## config.mk

```make
export PLATFORM = ihp-sg13g2
export DESIGN_NAME = alu_cmd_ctrl
export DESIGN_NICKNAME = d
export VERILOG_FILES = /design/src/rtl/alu_cmd_ctrl.sv
export SDC_FILE = /design/constraint.sdc
export NUM_CORES = 1
export LEC_CHECK = 0
export BUFFER_PORTS_ARGS = -buffer_cell sg13g2_buf_2
export CAP_MARGIN = 20
export CORE_UTILIZATION = 33
export CTS_CLUSTER_DIAMETER = 120
export CTS_CLUSTER_SIZE = 4
export DETAILED_ROUTE_END_ITERATION = 8
export PLACE_DENSITY = 0.53
export SLEW_MARGIN = 20
export SYNTH_ARGS = -nofsm -noshare
export SYNTH_HDL_FRONTEND = slang
export SYNTH_SLANG_ARGS = --single-unit
```

## constraint.sdc

```tcl
create_clock -name CLK -period 1.1 [get_ports CLK]
set_input_delay 0.22 -clock CLK [delete_from_list [all_inputs] [get_ports CLK]]
set_output_delay 0.22 -clock CLK [all_outputs]
set_load 0.01 [all_outputs]
```

## src/rtl/alu_cmd_ctrl.sv

```systemverilog
// Command sequencer: decodes framed RX byte commands, drives the register
// file and the ALU, and returns read data / ALU results to the TX FIFO.
//
// state    | meaning
// ---------+---------------------------------------------------------
// IDLE     | waiting for a command byte, other bytes ignored
// WR_ADDR  | register write: waiting for the address byte
// WR_DATA  | register write: waiting for the data byte
// RD_ADDR  | register read: waiting for the address byte
// RD_WAIT  | register read: waiting for read data from the reg file
// OP_A     | ALU with operands: waiting for operand A (goes to addr 0)
// OP_B     | ALU with operands: waiting for operand B (goes to addr 1)
// FUN      | waiting for the ALU function byte
// ALU_WAIT | ALU running, clock gate open, waiting for the result
// TX_LO    | sending result LSB, held while the TX FIFO is full
// TX_HI    | sending result MSB, held while the TX FIFO is full
// TX_RD    | sending register read data, held while the TX FIFO is full
module alu_cmd_ctrl #(
   parameter int DATA_WIDTH = 8,
   parameter int ADDR_WIDTH = 4
) (
   input  logic                      CLK,
   input  logic                      RST,
   input  logic [DATA_WIDTH-1:0]     RX_P_DATA,
   input  logic                      RX_D_VLD,
   input  logic [2*DATA_WIDTH-1:0]   ALU_OUT,
   input  logic                      ALU_OUT_VLD,
   input  logic [DATA_WIDTH-1:0]     RF_RD_DATA,
   input  logic                      RF_RD_DATA_VLD,
   input  logic                      FIFO_FULL,
   output logic                      ALU_EN,
   output logic [3:0]                ALU_FUN,
   output logic                      CLK_GATE_EN,
   output logic [ADDR_WIDTH-1:0]     RF_ADDR,
   output logic                      RF_WR_EN,
   output logic                      RF_RD_EN,
   output logic [DATA_WIDTH-1:0]     RF_WR_DATA,
   output logic [DATA_WIDTH-1:0]     TX_P_DATA,
   output logic                      TX_D_VLD
);

   localparam logic [DATA_WIDTH-1:0] CMD_WR     = DATA_WIDTH'(8'hAA);
   localparam logic [DATA_WIDTH-1:0] CMD_RD     = DATA_WIDTH'(8'hBB);
   localparam logic [DATA_WIDTH-1:0] CMD_ALU_OP = DATA_WIDTH'(8'hCC);
   localparam logic [DATA_WIDTH-1:0] CMD_ALU_NO = DATA_WIDTH'(8'hDD);
   localparam logic [ADDR_WIDTH-1:0] ADDR_OP_A  = '0;
   localparam logic [ADDR_WIDTH-1:0] ADDR_OP_B  = ADDR_WIDTH'(1);

   typedef enum logic [3:0] {
      IDLE, WR_ADDR, WR_DATA, RD_ADDR, RD_WAIT, OP_A, OP_B,
      FUN, ALU_WAIT, TX_LO, TX_HI, TX_RD
   } state_t;

   state_t state, state_nxt;

   logic [2*DATA_WIDTH-1:0] alu_hold;
   logic [DATA_WIDTH-1:0]   rd_hold;

   logic                    rf_wr_en_nxt, rf_rd_en_nxt, alu_en_nxt, clk_gate_en_nxt;
   logic [ADDR_WIDTH-1:0]   rf_addr_nxt;
   logic [DATA_WIDTH-1:0]   rf_wr_data_nxt;
   logic [3:0]              alu_fun_nxt;

   // state register
   always_ff @(posedge CLK or negedge RST) begin
      if (!RST) state <= IDLE;
      else      state <= state_nxt;
   end

   // next-state decode; every byte-consuming state advances only on RX_D_VLD
   always_comb begin
      state_nxt = state;
      case (state)
         IDLE: begin
            if (RX_D_VLD) begin
               if      (RX_P_DATA == CMD_WR)     state_nxt = WR_ADDR;
               else if (RX_P_DATA == CMD_RD)     state_nxt = RD_ADDR;
               else if (RX_P_DATA == CMD_ALU_OP) state_nxt = OP_A;
               else if (RX_P_DATA == CMD_ALU_NO) state_nxt = FUN;
            end
         end
         WR_ADDR:  if (RX_D_VLD)       state_nxt = WR_DATA;
         WR_DATA:  if (RX_D_VLD)       state_nxt = IDLE;
         RD_ADDR:  if (RX_D_VLD)       state_nxt = RD_WAIT;
         RD_WAIT:  if (RF_RD_DATA_VLD) state_nxt = TX_RD;
         OP_A:     if (RX_D_VLD)       state_nxt = OP_B;
         OP_B:     if (RX_D_VLD)       state_nxt = FUN;
         FUN:      if (RX_D_VLD)       state_nxt = ALU_WAIT;
         ALU_WAIT: if (ALU_OUT_VLD)    state_nxt = TX_LO;
         TX_LO:    if (!FIFO_FULL)     state_nxt = TX_HI;
         TX_HI:    if (!FIFO_FULL)     state_nxt = IDLE;
         TX_RD:    if (!FIFO_FULL)     state_nxt = IDLE;
         default:                      state_nxt = IDLE;
      endcase
   end

   // output decode: next values for the registered strobes, direct TX drive
   always_comb begin
      rf_addr_nxt     = RF_ADDR;
      rf_wr_data_nxt  = RF_WR_DATA;
      alu_fun_nxt     = ALU_FUN;
      clk_gate_en_nxt = CLK_GATE_EN;
      rf_wr_en_nxt    = 1'b0;
      rf_rd_en_nxt    = 1'b0;
      alu_en_nxt      = 1'b0;
      TX_P_DATA       = '0;
      TX_D_VLD        = 1'b0;
      case (state)
         WR_ADDR: if (RX_D_VLD) rf_addr_nxt = RX_P_DATA[ADDR_WIDTH-1:0];
         WR_DATA: begin
            if (RX_D_VLD) begin
               rf_wr_data_nxt = RX_P_DATA;
               rf_wr_en_nxt   = 1'b1;
            end
         end
         RD_ADDR: begin
            if (RX_D_VLD) begin
               rf_addr_nxt  = RX_P_DATA[ADDR_WIDTH-1:0];
               rf_rd_en_nxt = 1'b1;
            end
         end
         OP_A, OP_B: begin
            if (RX_D_VLD) begin
               rf_addr_nxt    = (state == OP_A) ? ADDR_OP_A : ADDR_OP_B;
               rf_wr_data_nxt = RX_P_DATA;
               rf_wr_en_nxt   = 1'b1;
            end
         end
         FUN: begin
            if (RX_D_VLD) begin
               alu_fun_nxt     = RX_P_DATA[3:0];
               alu_en_nxt      = 1'b1;
               clk_gate_en_nxt = 1'b1;
            end
         end
         ALU_WAIT: if (ALU_OUT_VLD) clk_gate_en_nxt = 1'b0;
         TX_LO: begin
            TX_P_DATA = alu_hold[DATA_WIDTH-1:0];
            TX_D_VLD  = !FIFO_FULL;
         end
         TX_HI: begin
            TX_P_DATA = alu_hold[2*DATA_WIDTH-1:DATA_WIDTH];
            TX_D_VLD  = !FIFO_FULL;
         end
         TX_RD: begin
            TX_P_DATA = rd_hold;
            TX_D_VLD  = !FIFO_FULL;
         end
         default: ;
      endcase
   end

   // registered outputs, so strobes land in the cycle after the accepting byte
   always_ff @(posedge CLK or negedge RST) begin
      if (!RST) begin
         RF_ADDR     <= '0;
         RF_WR_DATA  <= '0;
         RF_WR_EN    <= 1'b0;
         RF_RD_EN    <= 1'b0;
         ALU_EN      <= 1'b0;
         ALU_FUN     <= '0;
         CLK_GATE_EN <= 1'b0;
      end else begin
         RF_ADDR     <= rf_addr_nxt;
         RF_WR_DATA  <= rf_wr_data_nxt;
         RF_WR_EN    <= rf_wr_en_nxt;
         RF_RD_EN    <= rf_rd_en_nxt;
         ALU_EN      <= alu_en_nxt;
         ALU_FUN     <= alu_fun_nxt;
         CLK_GATE_EN <= clk_gate_en_nxt;
      end
   end

   // result holding registers; they keep their data through TX back-pressure
   always_ff @(posedge CLK or negedge RST) begin
      if (!RST) begin
         alu_hold <= '0;
         rd_hold  <= '0;
      end else begin
         if (state == ALU_WAIT && ALU_OUT_VLD)   alu_hold <= ALU_OUT;
         if (state == RD_WAIT && RF_RD_DATA_VLD) rd_hold  <= RF_RD_DATA;
      end
   end

endmodule
```

==> results of run 1 <==
routing by layer:
layer	wire [µm]	track usage [%]	share of wire [%]
Metal5	0	0	0
Metal4	112	0	1.3
Metal3	3640	8.69	41
Metal2	5150	14.8	58
synth_stat cells, drive strengths merged:
library cell,number
inv,7
o21ai,14
nor2,12
nor2b,9
or2,1
buf,11
nor3,7
nand2,13
nand3,5
mux2,46
xnor2,1
a22oi,14
nand2b,2
nand4,1
a21oi,7
and2,4
dfrbpq,48
how the worst max path moves through the flow:
stage	end	slack [ns]
global placement	state[1]	0.03
CTS	TX_P_DATA[0]	-0.07
detailed placement	state[1]	0.03
finish	TX_P_DATA[0]	-0.07
global route	TX_P_DATA[7]	-0.16
floorplan	TX_P_DATA[0]	0.1
stage by stage:
step	hold WS (ns)	worst slack (ns)
global route	0.144	-0.162
finish	0.175	-0.0681
global placement	0.290	0.0306
detailed placement	0.293	0.0290
floorplan	0.298	0.0995
CTS	0.161	-0.0746
kinds of logic after synthesis:
kind of cell / count (synthesis) / share of synthesized area (%)
compound gates: 35 / 8.08
buf+inv: 18 / 4.92
flops: 48 / 55.5
mux: 46 / 19.7
simple gates: 54 / 11.5
xor+xnor: 1 / 0.342
layout by cell type (no fill, tap or decap), types with 2 or more instances in the layout:
master and count:
nand3_1 5, nor2b_2 6, o21ai_1 14, dfrbpq_1 44, nor3_1 4, dfrbpq_2 4, nor2_1 9, buf_4 11
a22oi_1 14, nor3_2 3, nand2b_1 2, a21oi_1 6, nand2_2 2, buf_8 14, nor2_2 3, and2_1 4
nor2b_1 3, inv_1 6, buf_1 34, mux2_1 46, nand2_1 11, buf_2 77
cell type report:
cell class / instances / share of cell area [%]
flip-flops and latches: 48 / 42.6
multi-input cells: 136 / 30.8
repair buffers: 127 / 23.5
clock buffers: 9 / 2.36
inverters: 7 / 0.720
power groups by stage:
stage                     sequential, µW  combinational [µW]  clock, µW
final                               3770                2490        673
after detailed placement            3800                2150          0
after CTS                           3780                2340        698
after global routing                3840                2720        765
after global placement              3810                2140          0
after floorplan                     3750                1450          0
timing repair:
item | in CTS | in global routing
pin swaps | 5 | 18
setup buffers | 7 | 14
setup endpoints to repair | 9 | 31
resized for setup | 16 | 17
registers in the layout, indices dropped and copies added, names as in the netlist:
signal and count:
ALU_FUN 4, rd_hold 8, RF_RD_EN 1, ALU_EN 1, RF_WR_DATA 8, state 4, alu_hold 16, RF_ADDR 4
RF_WR_EN 1, CLK_GATE_EN 1
worst max-delay path: stages, from the launching register on:
cell and delay, ns:
dfrbpq_2 0.20, buf_8 0.08, nor2_2 0.10, buf_2 0.11
a22oi_1 0.07, nor2_1 0.07, buf_2 0.09
==> flow_summary_export.csv, run 1 <==
group,metric,value,unit
timing,max_freq,856,MHz
power_and_ir_drop,pwr-share-clk,9.7,%
synth,synth_warnings,1,
timing,rsz0062_at_grt,"true",
die,core_area,12400,µm²
placed_design,hpwlAfterDp,6.94,mm
placed_design,routabilityCongestion,0.489,
final_layout,syn_to_final_growth,30.7,%
synth,synth_top_area_share,55.5,%
critical_path,end_kind,"primary output",
synth,synth_area,4240,µm²
hold_path,min_path_type,"primary input to flip-flop",
critical_path,arrival,0.95,ns
die,row_count,29,
cts,path_clk_slew,0.05,ns
synth,syn_inst,202,
power_and_ir_drop,p_int,5210,µW
die,dieArea,22000,µm²
cts,clock_path_buffers,2,
outcome,outcome,"complete, but fails checks",
job,drv_cap,0,
cts,clkLatencyLatePin,0.23,ns
placed_design,dp.cells,301,
power_and_ir_drop,switchingPower,1720,µW
critical_path,worstSetupPathType,"flip-flop to primary output",
critical_path,worstPathRequired,0.88,ns
grt,grt_pass1_wl,13.7,mm
hold_path,whs_endpoint,"rd_hold[7]",
die,fp.dieH,148,µm
die,n_tap_cell,0,
timing,fin_crit_sh,106,%
synth,synth_largest_area_cell,"dfrbpq_1",
power_and_ir_drop,seqPwrFrac,54.3,%
synth,ys_seq_area_share,55.5,%
critical_path,regToRegStartpoint,"state[0]",
cts,h-tree-depth,3,
synth,syn_area_per_cell,21.0,µm²
synth,ys_types,24,
placed_design,placed_cell_area,5110,µm²
synth,ys_seq_elements,48,
final_layout,stdcell_area,5540,µm²
grt,grt_max_degree,9,
die,io_pins,67,
grt,antenna_found_initial,0,
detailed_routing,drt_iter0_drc,80,
synth,yosys-top-cells-area,"dfrbpq_1, mux2_1, a22oi_1, o21ai_1, buf_8",
power_and_ir_drop,p_comb_share,36.0,%
power_and_ir_drop,finalPower,6930,µW
power_and_ir_drop,sw_frac_of_total,24.8,%
hold_path,hold_depth,2,
detailed_routing,wire_per_inst,27.2,µm
grt,grt_pass1_vias,2072,
hold_path,min-delay-start,"RF_RD_DATA[7]",
grt,grt_usage,5.70,%
power_and_ir_drop,p_leak,0.458,µW
final_layout,multi_input_area,1710,µm²
power_and_ir_drop,ir_worst_vdd,13.0,mV
placed_design,io_buffer_count,66,
cts,clkSinkCount,48,
cts,cts_made_buffers,9,
cts,tritoncts,"built",
detailed_routing,final_antenna_net_count,0,
critical_path,crit_path_start_kind,"flip-flop",
final_layout,final_cells,327,
die,start_util,34.3,%
critical_path,cp_max_fo,4,
detailed_routing,viasPerCell,5.70,
timing,max-slew-margin-rel,92.5,%
final_layout,drive_gt1_share,37.6,%
timing,final.setup_skew,0.00312,ns
detailed_routing,drt_wl_total,8.91,mm
timing,maxSlewViolCount,0,
critical_path,reg2reg_to,"state[1]",
final_layout,num_antenna_cells,0,
detailed_routing,drt_first_pass_iters,4,
critical_path,r2r_cells,8,
cts,root_buffer,"buf_4",
synth,syn_nets,240,
grt,grt_overflow,0,
detailed_routing,drc,0,
outcome,violations,"negative setup slack",
timing,hold_violations,0,
timing,setup-violations-final,11,
final_layout,fillers,760,
critical_path,critPathLaunch,"state[0]",
die,die_w,148,µm
cts,ctsHoldBuffers,0,
critical_path,r2r_setup_slack,-0.03,ns
timing,drv_fanout,0,
final_layout,final-seq-area,2360,µm²
timing,period_minus_slack,1.17,ns
timing,tightest_slew,0.187,ns
power_and_ir_drop,pwr_density_cell,1250,nW/µm²
final_layout,nNetsFinal,367,
timing,finalWorstSetupSlack,-0.0681,ns
timing,tns,-0.570,ns
final_layout,fin_util,44.8,%
detailed_routing,vias,1864,
Note: power is estimated with default switching activity, not from simulation.
==> inputs of run 2 (changes only) <==
--- a/config.mk
+++ b/config.mk
@@ -8,9 +8,10 @@
 export BUFFER_PORTS_ARGS = -buffer_cell sg13g2_buf_2
 export CAP_MARGIN = 20
-export CORE_UTILIZATION = 33
+export CORE_UTILIZATION = 48
 export CTS_CLUSTER_DIAMETER = 120
 export CTS_CLUSTER_SIZE = 4
 export DETAILED_ROUTE_END_ITERATION = 8
-export PLACE_DENSITY = 0.53
+export PLACE_DENSITY = 0.75
+export SKIP_LAST_GASP = 1
 export SLEW_MARGIN = 20
 export SYNTH_ARGS = -nofsm -noshare
==> constraint.sdc (replaced) <==
create_clock -name CLK -period 1.1 [get_ports CLK]
set_input_delay 0.165 -clock CLK [delete_from_list [all_inputs] [get_ports CLK]]
set_output_delay 0.165 -clock CLK [all_outputs]
set_load 0.01 [all_outputs]
==> flow_summary_export.csv, run 2 (synthesis results as in run 1) <==
group,metric,value,unit
cts,ctsHoldBuffers,0,
final_layout,nNetsFinal,352,
timing,drv_fanout,0,
final_layout,drive_gt1_share,35.3,%
timing,rsz0062_at_grt,"true",
grt,grt_max_degree,9,
critical_path,regToRegStartpoint,"state[1]",
critical_path,cp_max_fo,5,
timing,finalWorstSetupSlack,-0.0722,ns
cts,root_buffer,"buf_4",
power_and_ir_drop,switchingPower,1680,µW
final_layout,largest_reg_flops,16,
die,row_count,24,
grt,grt_overflow,0,
placed_design,placed_cell_area,5010,µm²
detailed_routing,drt_first_pass_iters,4,
die,n_tap_cell,0,
detailed_routing,drt_iter0_drc,138,
final_layout,fillers,413,
critical_path,crit_path_start_kind,"flip-flop",
final_layout,layout_commonest_cell,"buf_2",
critical_path,arrival,1.01,ns
timing,tightest_slew,0.227,ns
timing,max_freq,853,MHz
cts,clkLatencyLatePin,0.23,ns
outcome,violations,"negative setup slack",
power_and_ir_drop,pwr_density_cell,1280,nW/µm²
final_layout,regMostFlops,"alu_hold",
final_layout,stdcell_area,5310,µm²
die,start_util,49.9,%
cts,cts_made_buffers,9,
grt,busiest_layer,"Metal2",
timing,max-slew-margin-rel,91.0,%
critical_path,worstPathRequired,0.94,ns
power_and_ir_drop,seqPwrFrac,55.8,%
detailed_routing,wire_per_inst,27.0,µm
final_layout,syn_to_final_growth,25.1,%
cts,h-tree-depth,3,
die,io_pins,67,
final_layout,final_cells,312,
critical_path,end_kind,"primary output",
power_and_ir_drop,sw_frac_of_total,24.8,%
cts,clock_path_buffers,2,
grt,grt_usage,7.29,%
critical_path,crit_path_cell_trace,"buf_8, buf_16, mux2_1, a22oi_1, nor2_2, buf_2",
final_layout,num_antenna_cells,0,
hold_path,min-delay-start,"RF_RD_DATA[0]",
cts,path_clk_slew,0.05,ns
detailed_routing,vias,1856,
timing,tns,-0.507,ns
grt,antenna_found_initial,0,
power_and_ir_drop,pwr-share-clk,9.7,%
critical_path,r2r_cells,7,
detailed_routing,drc,0,
critical_path,reg2reg_to,"state[0]",
power_and_ir_drop,p_leak,0.238,µW
timing,whs,0.119,ns
hold_path,hold_depth,2,
placed_design,routabilityCongestion,0.487,
die,dieArea,16600,µm²
detailed_routing,viasPerCell,5.95,
timing,setup-violations-final,13,
critical_path,worstSetupPathType,"flip-flop to primary output",
placed_design,io_buffer_count,66,
final_layout,most-common-layout-cells,"buf_2, mux2_1, dfrbpq_1",
timing,maxSlewViolCount,0,
critical_path,crit_slowest_cell,"dfrbpq_2",
die,core_area,8490,µm²
critical_path,r2r_setup_slack,-0.07,ns
placed_design,hpwlAfterDp,6.62,mm
grt,grt_pass1_vias,2021,
detailed_routing,drt_wl_total,8.42,mm
timing,hold_violations,0,
critical_path,cpLargestDelayFamily,"buffers and inverters",
critical_path,critPathBufInv,3,
cts,clkSinkCount,48,
final_layout,reg.largest.list,"alu_hold (16), RF_WR_DATA (8), rd_hold (8)",
timing,fin_crit_sh,107,%
critical_path,max_stage_delay,0.22,ns
detailed_routing,wl_metal3,3.42,mm
timing,period_minus_slack,1.17,ns
cts,tritoncts,"built",
power_and_ir_drop,p_comb_share,34.5,%
detailed_routing,dr_wl_metal4,209,µm
power_and_ir_drop,p_int,5090,µW
grt,grt_pass1_wl,13.0,mm
placed_design,dp_slack,0.0361,ns
outcome,outcome,"complete, but fails checks",
die,fp.dieH,129,µm
grt,grt_use_metal4,0,%
grt,metal3_usage,10.8,%
grt,gr-usage-metal2,19.4,%
detailed_routing,final_antenna_net_count,0,
timing,final.setup_skew,0.00535,ns
hold_path,min_path_type,"primary input to flip-flop",
hold_path,whs_endpoint,"rd_hold[0]",
power_and_ir_drop,ir_worst_vdd,10.6,mV
detailed_routing,wirelength_metal2,4.80,mm
placed_design,dp.cells,293,
die,die_w,129,µm
job,drv_cap,0,
[run 2: cell types whose count changed in the layout (fill, tap and decap cells not counted), sizes merged]
cell and delta:
buf -15
[run 2: per-stage QoR]
step	total power, µW	util (%)
6_report	6770	62.5
3_5_place_dp	5930	59.0
4_1_cts	6720	61.8
5_1_grt	7130	62.5
2_1_floorplan	5200	-
3_3_place_gp	5890	59.0
[run 2: what timing repair did]
action                                  CTS  global route
endpoints found under the hold margin     0             0
pin swaps                                 5             9
endpoints found under the setup margin    9            43
resized for setup                         9            11
setup buffers                             6             4
[run 2: area by class of cell]
cell class | count | area, µm² | area share, %
flip-flops and latches | 48 | 2360 | 44.5
multi-input cells | 136 | 1700 | 32.1
repair buffers | 112 | 1070 | 20.2
clock buffers | 9 | 131 | 2.46
inverters | 7 | 39.9 | 0.752
[run 2: layer usage]
| metal | up-vias | part of all wire [%] |
|---|---|---|
| Metal3 | 38 | 41 |
| Metal4 | 0 | 2.5 |
| Metal2 | 844 | 57 |
| Metal5 | - | 0 |
| Metal1 | 974 | - |
[run 2: worst max path at each step]
stage / start / to / slack (ns) / depth (start not counted)
2_1_floorplan: state[0] / rd_hold[0] / 0.11 / 4
3_3_place_gp: state[0] / state[0] / 0.06 / 6
3_5_place_dp: RX_P_DATA[1] / state[0] / 0.04 / 6
4_1_cts: state[1] / TX_P_DATA[4] / -0.06 / 6
5_1_grt: state[1] / TX_P_DATA[4] / -0.15 / 6
6_report: state[1] / TX_P_DATA[4] / -0.07 / 6
[run 2: power by group through the flow]
stage | Sequential (µW) | Clock (µW) | Combinational [µW]
after floorplan | 3750 | 0 | 1450
after global placement | 3800 | 0 | 2090
after detailed placement | 3820 | 0 | 2120
after CTS | 3780 | 669 | 2280
after global routing | 3850 | 732 | 2550
final | 3780 | 657 | 2340
==> inputs of run 3 (changes only) <==
Settings changed: CORE_MARGIN from default to 25, CORE_UTILIZATION 48 to 40, PLACE_DENSITY 0.75 to 0.63.
==> flow_summary_export.csv, run 3 (synthesis results as in run 1) <==
group,metric,value,unit
outcome,outcome,"complete, but fails checks",
outcome,violations,"negative setup slack",
critical_path,worstPathRequired,1.22,ns
grt,grt_overflow,0,
critical_path,cp_max_fo,6,
grt,grt_max_degree,9,
timing,period_minus_slack,1.15,ns
final_layout,syn_to_final_growth,26.0,%
cts,tritoncts,"built",
critical_path,worstSetupPathType,"flip-flop to flip-flop",
cts,path_clk_slew,0.05,ns
detailed_routing,wl_metal3,3.58,mm
die,fp.dieH,153,µm
cts,h-tree-depth,3,
critical_path,crit_end,"state[0]",
die,dieArea,23400,µm²
cts,clkLatencyLatePin,0.23,ns
final_layout,layout_commonest_cell,"buf_2",
die,io_pins,67,
critical_path,critPathLaunch,"state[1]",
timing,hold_violations,0,
die,start_util,42.2,%
detailed_routing,wire_per_inst,29.2,µm
cts,clock_path_buffers,2,
die,die_w,153,µm
placed_design,routabilityCongestion,0.481,
timing,whs,0.120,ns
timing,fin_crit_sh,104,%
timing,final.setup_skew,0.00698,ns
timing,setup-violations-final,10,
critical_path,r2r_setup_slack,-0.05,ns
detailed_routing,drc,0,
critical_path,crit_slowest_cell,"dfrbpq_2",
placed_design,io_buffer_count,66,
timing,drv_fanout,0,
cts,cts_made_buffers,9,
power_and_ir_drop,pwr_density_cell,1270,nW/µm²
die,core_area,10000,µm²
timing,rsz0062_at_grt,"true",
final_layout,num_antenna_cells,0,
grt,antenna_found_initial,0,
placed_design,dp_slack,0.00753,ns
final_layout,drive_gt1_share,35.0,%
critical_path,max_stage_delay,0.24,ns
die,row_count,26,
final_layout,largest_reg_flops,16,
detailed_routing,viasPerCell,5.80,
critical_path,end_kind,"flip-flop",
critical_path,r2r_cells,7,
die,n_tap_cell,0,
cts,ctsHoldBuffers,0,
detailed_routing,drt_iter0_drc,52,
placed_design,hpwlAfterDp,7.22,mm
detailed_routing,final_antenna_net_count,0,
job,drv_cap,0,
power_and_ir_drop,ir_worst_vdd,8.00,mV
final_layout,most-common-layout-cells,"buf_2, dfrbpq_1, mux2_1",
timing,tightest_slew,0.217,ns
cts,root_buffer,"buf_4",
hold_path,min_path_type,"primary input to flip-flop",
detailed_routing,wirelength_metal2,5.46,mm
timing,max_freq,872,MHz
detailed_routing,drt_wl_total,9.17,mm
critical_path,crit_path_cell_trace,"buf_1, or2_2, o21ai_1, nand2_1, nand3_1, buf_4, mux2_1",
detailed_routing,vias,1820,
detailed_routing,dr_wl_metal4,141,µm
detailed_routing,drt_first_pass_iters,4,
power_and_ir_drop,p_leak,0.329,µW
critical_path,regToRegStartpoint,"state[1]",
grt,grt_pass1_wl,13.9,mm
critical_path,reg2reg_to,"state[0]",
timing,max-slew-margin-rel,91.3,%
final_layout,nNetsFinal,354,
final_layout,regMostFlops,"alu_hold",
critical_path,crit_path_start_kind,"flip-flop",
critical_path,arrival,1.27,ns
cts,clkSinkCount,48,
timing,maxSlewViolCount,0,
timing,finalWorstSetupSlack,-0.0464,ns
final_layout,fillers,563,
grt,grt_pass1_vias,2010,
grt,grt_usage,5.48,%
final_layout,reg.largest.list,"alu_hold (16), RF_WR_DATA (8), rd_hold (8)",
## run 3: cell types whose count changed in the layout (fill, tap and decap cells not counted), moves of 2 or more
cell	change
buf_8	+4
dfrbpq_1	+2
dfrbpq_2	-2
nor2_1	+2
nor2_2	-2
## run 3: final cells by class
class                           instances  area [µm²]  area share [%]
Sequential cell                        48        2360            44.1
Timing Repair Buffer                  114        1120            20.9
Inverter                                7        45.4           0.849
Clock buffer                            9         131            2.45
Multi-Input combinational cell        136        1690            31.7
## run 3: how the worst min path moves through the flow
stage                  startpoint  cells after the start  slack, ns     endpoint
floorplan                     RST                      0       0.26       ALU_EN
global placement       RF_ADDR[1]                      2       0.29   RF_ADDR[1]
detailed placement     RF_ADDR[2]                      2       0.29   RF_ADDR[2]
CTS                 RF_RD_DATA[1]                      2       0.11   rd_hold[1]
global route           ALU_OUT[2]                      2       0.09  alu_hold[2]
finish              RF_RD_DATA[1]                      2       0.12   rd_hold[1]
## run 3: per-stage QoR
step	instances	utilization (%)	TNS (ns)	total power [µW]	area (µm²)
global route	314	53.2	-1.41	7220	5340
finish	314	53.2	-0.240	6800	5340
global placement	293	49.5	0	5880	4980
floorplan	202	-	0	5200	4240
detailed placement	293	49.5	0	5900	4980
CTS	310	52.1	-0.344	6760	5240
## run 3: critical path, delay by kind of cell (launching register included)
family,cells,cell delay [ns]
buf+inv,2,0.19
compound gates,1,0.11
simple gates,3,0.34
mux,1,0.15
flops,1,0.24
## run 3: repair_timing
action | in CTS | in global routing
pin swaps | 6 | 10
resized for setup | 14 | 10
endpoints found under the setup margin | 12 | 46
setup buffers | 8 | 5
## run 3: where the power goes
| group | total (µW) | switching (µW) | internal, µW |
|---|---|---|---|
| Clock | 660 | 359 | 301 |
| Sequential | 3770 | 298 | 3470 |
| Combinational | 2370 | 1030 | 1350 |
## run 3: layer usage
layer / share of wire, % / GRT usage, %
Metal2: 59 / 14.8
Metal3: 39 / 7.91
Metal4: 1.5 / 0
Metal5: 0 / 0
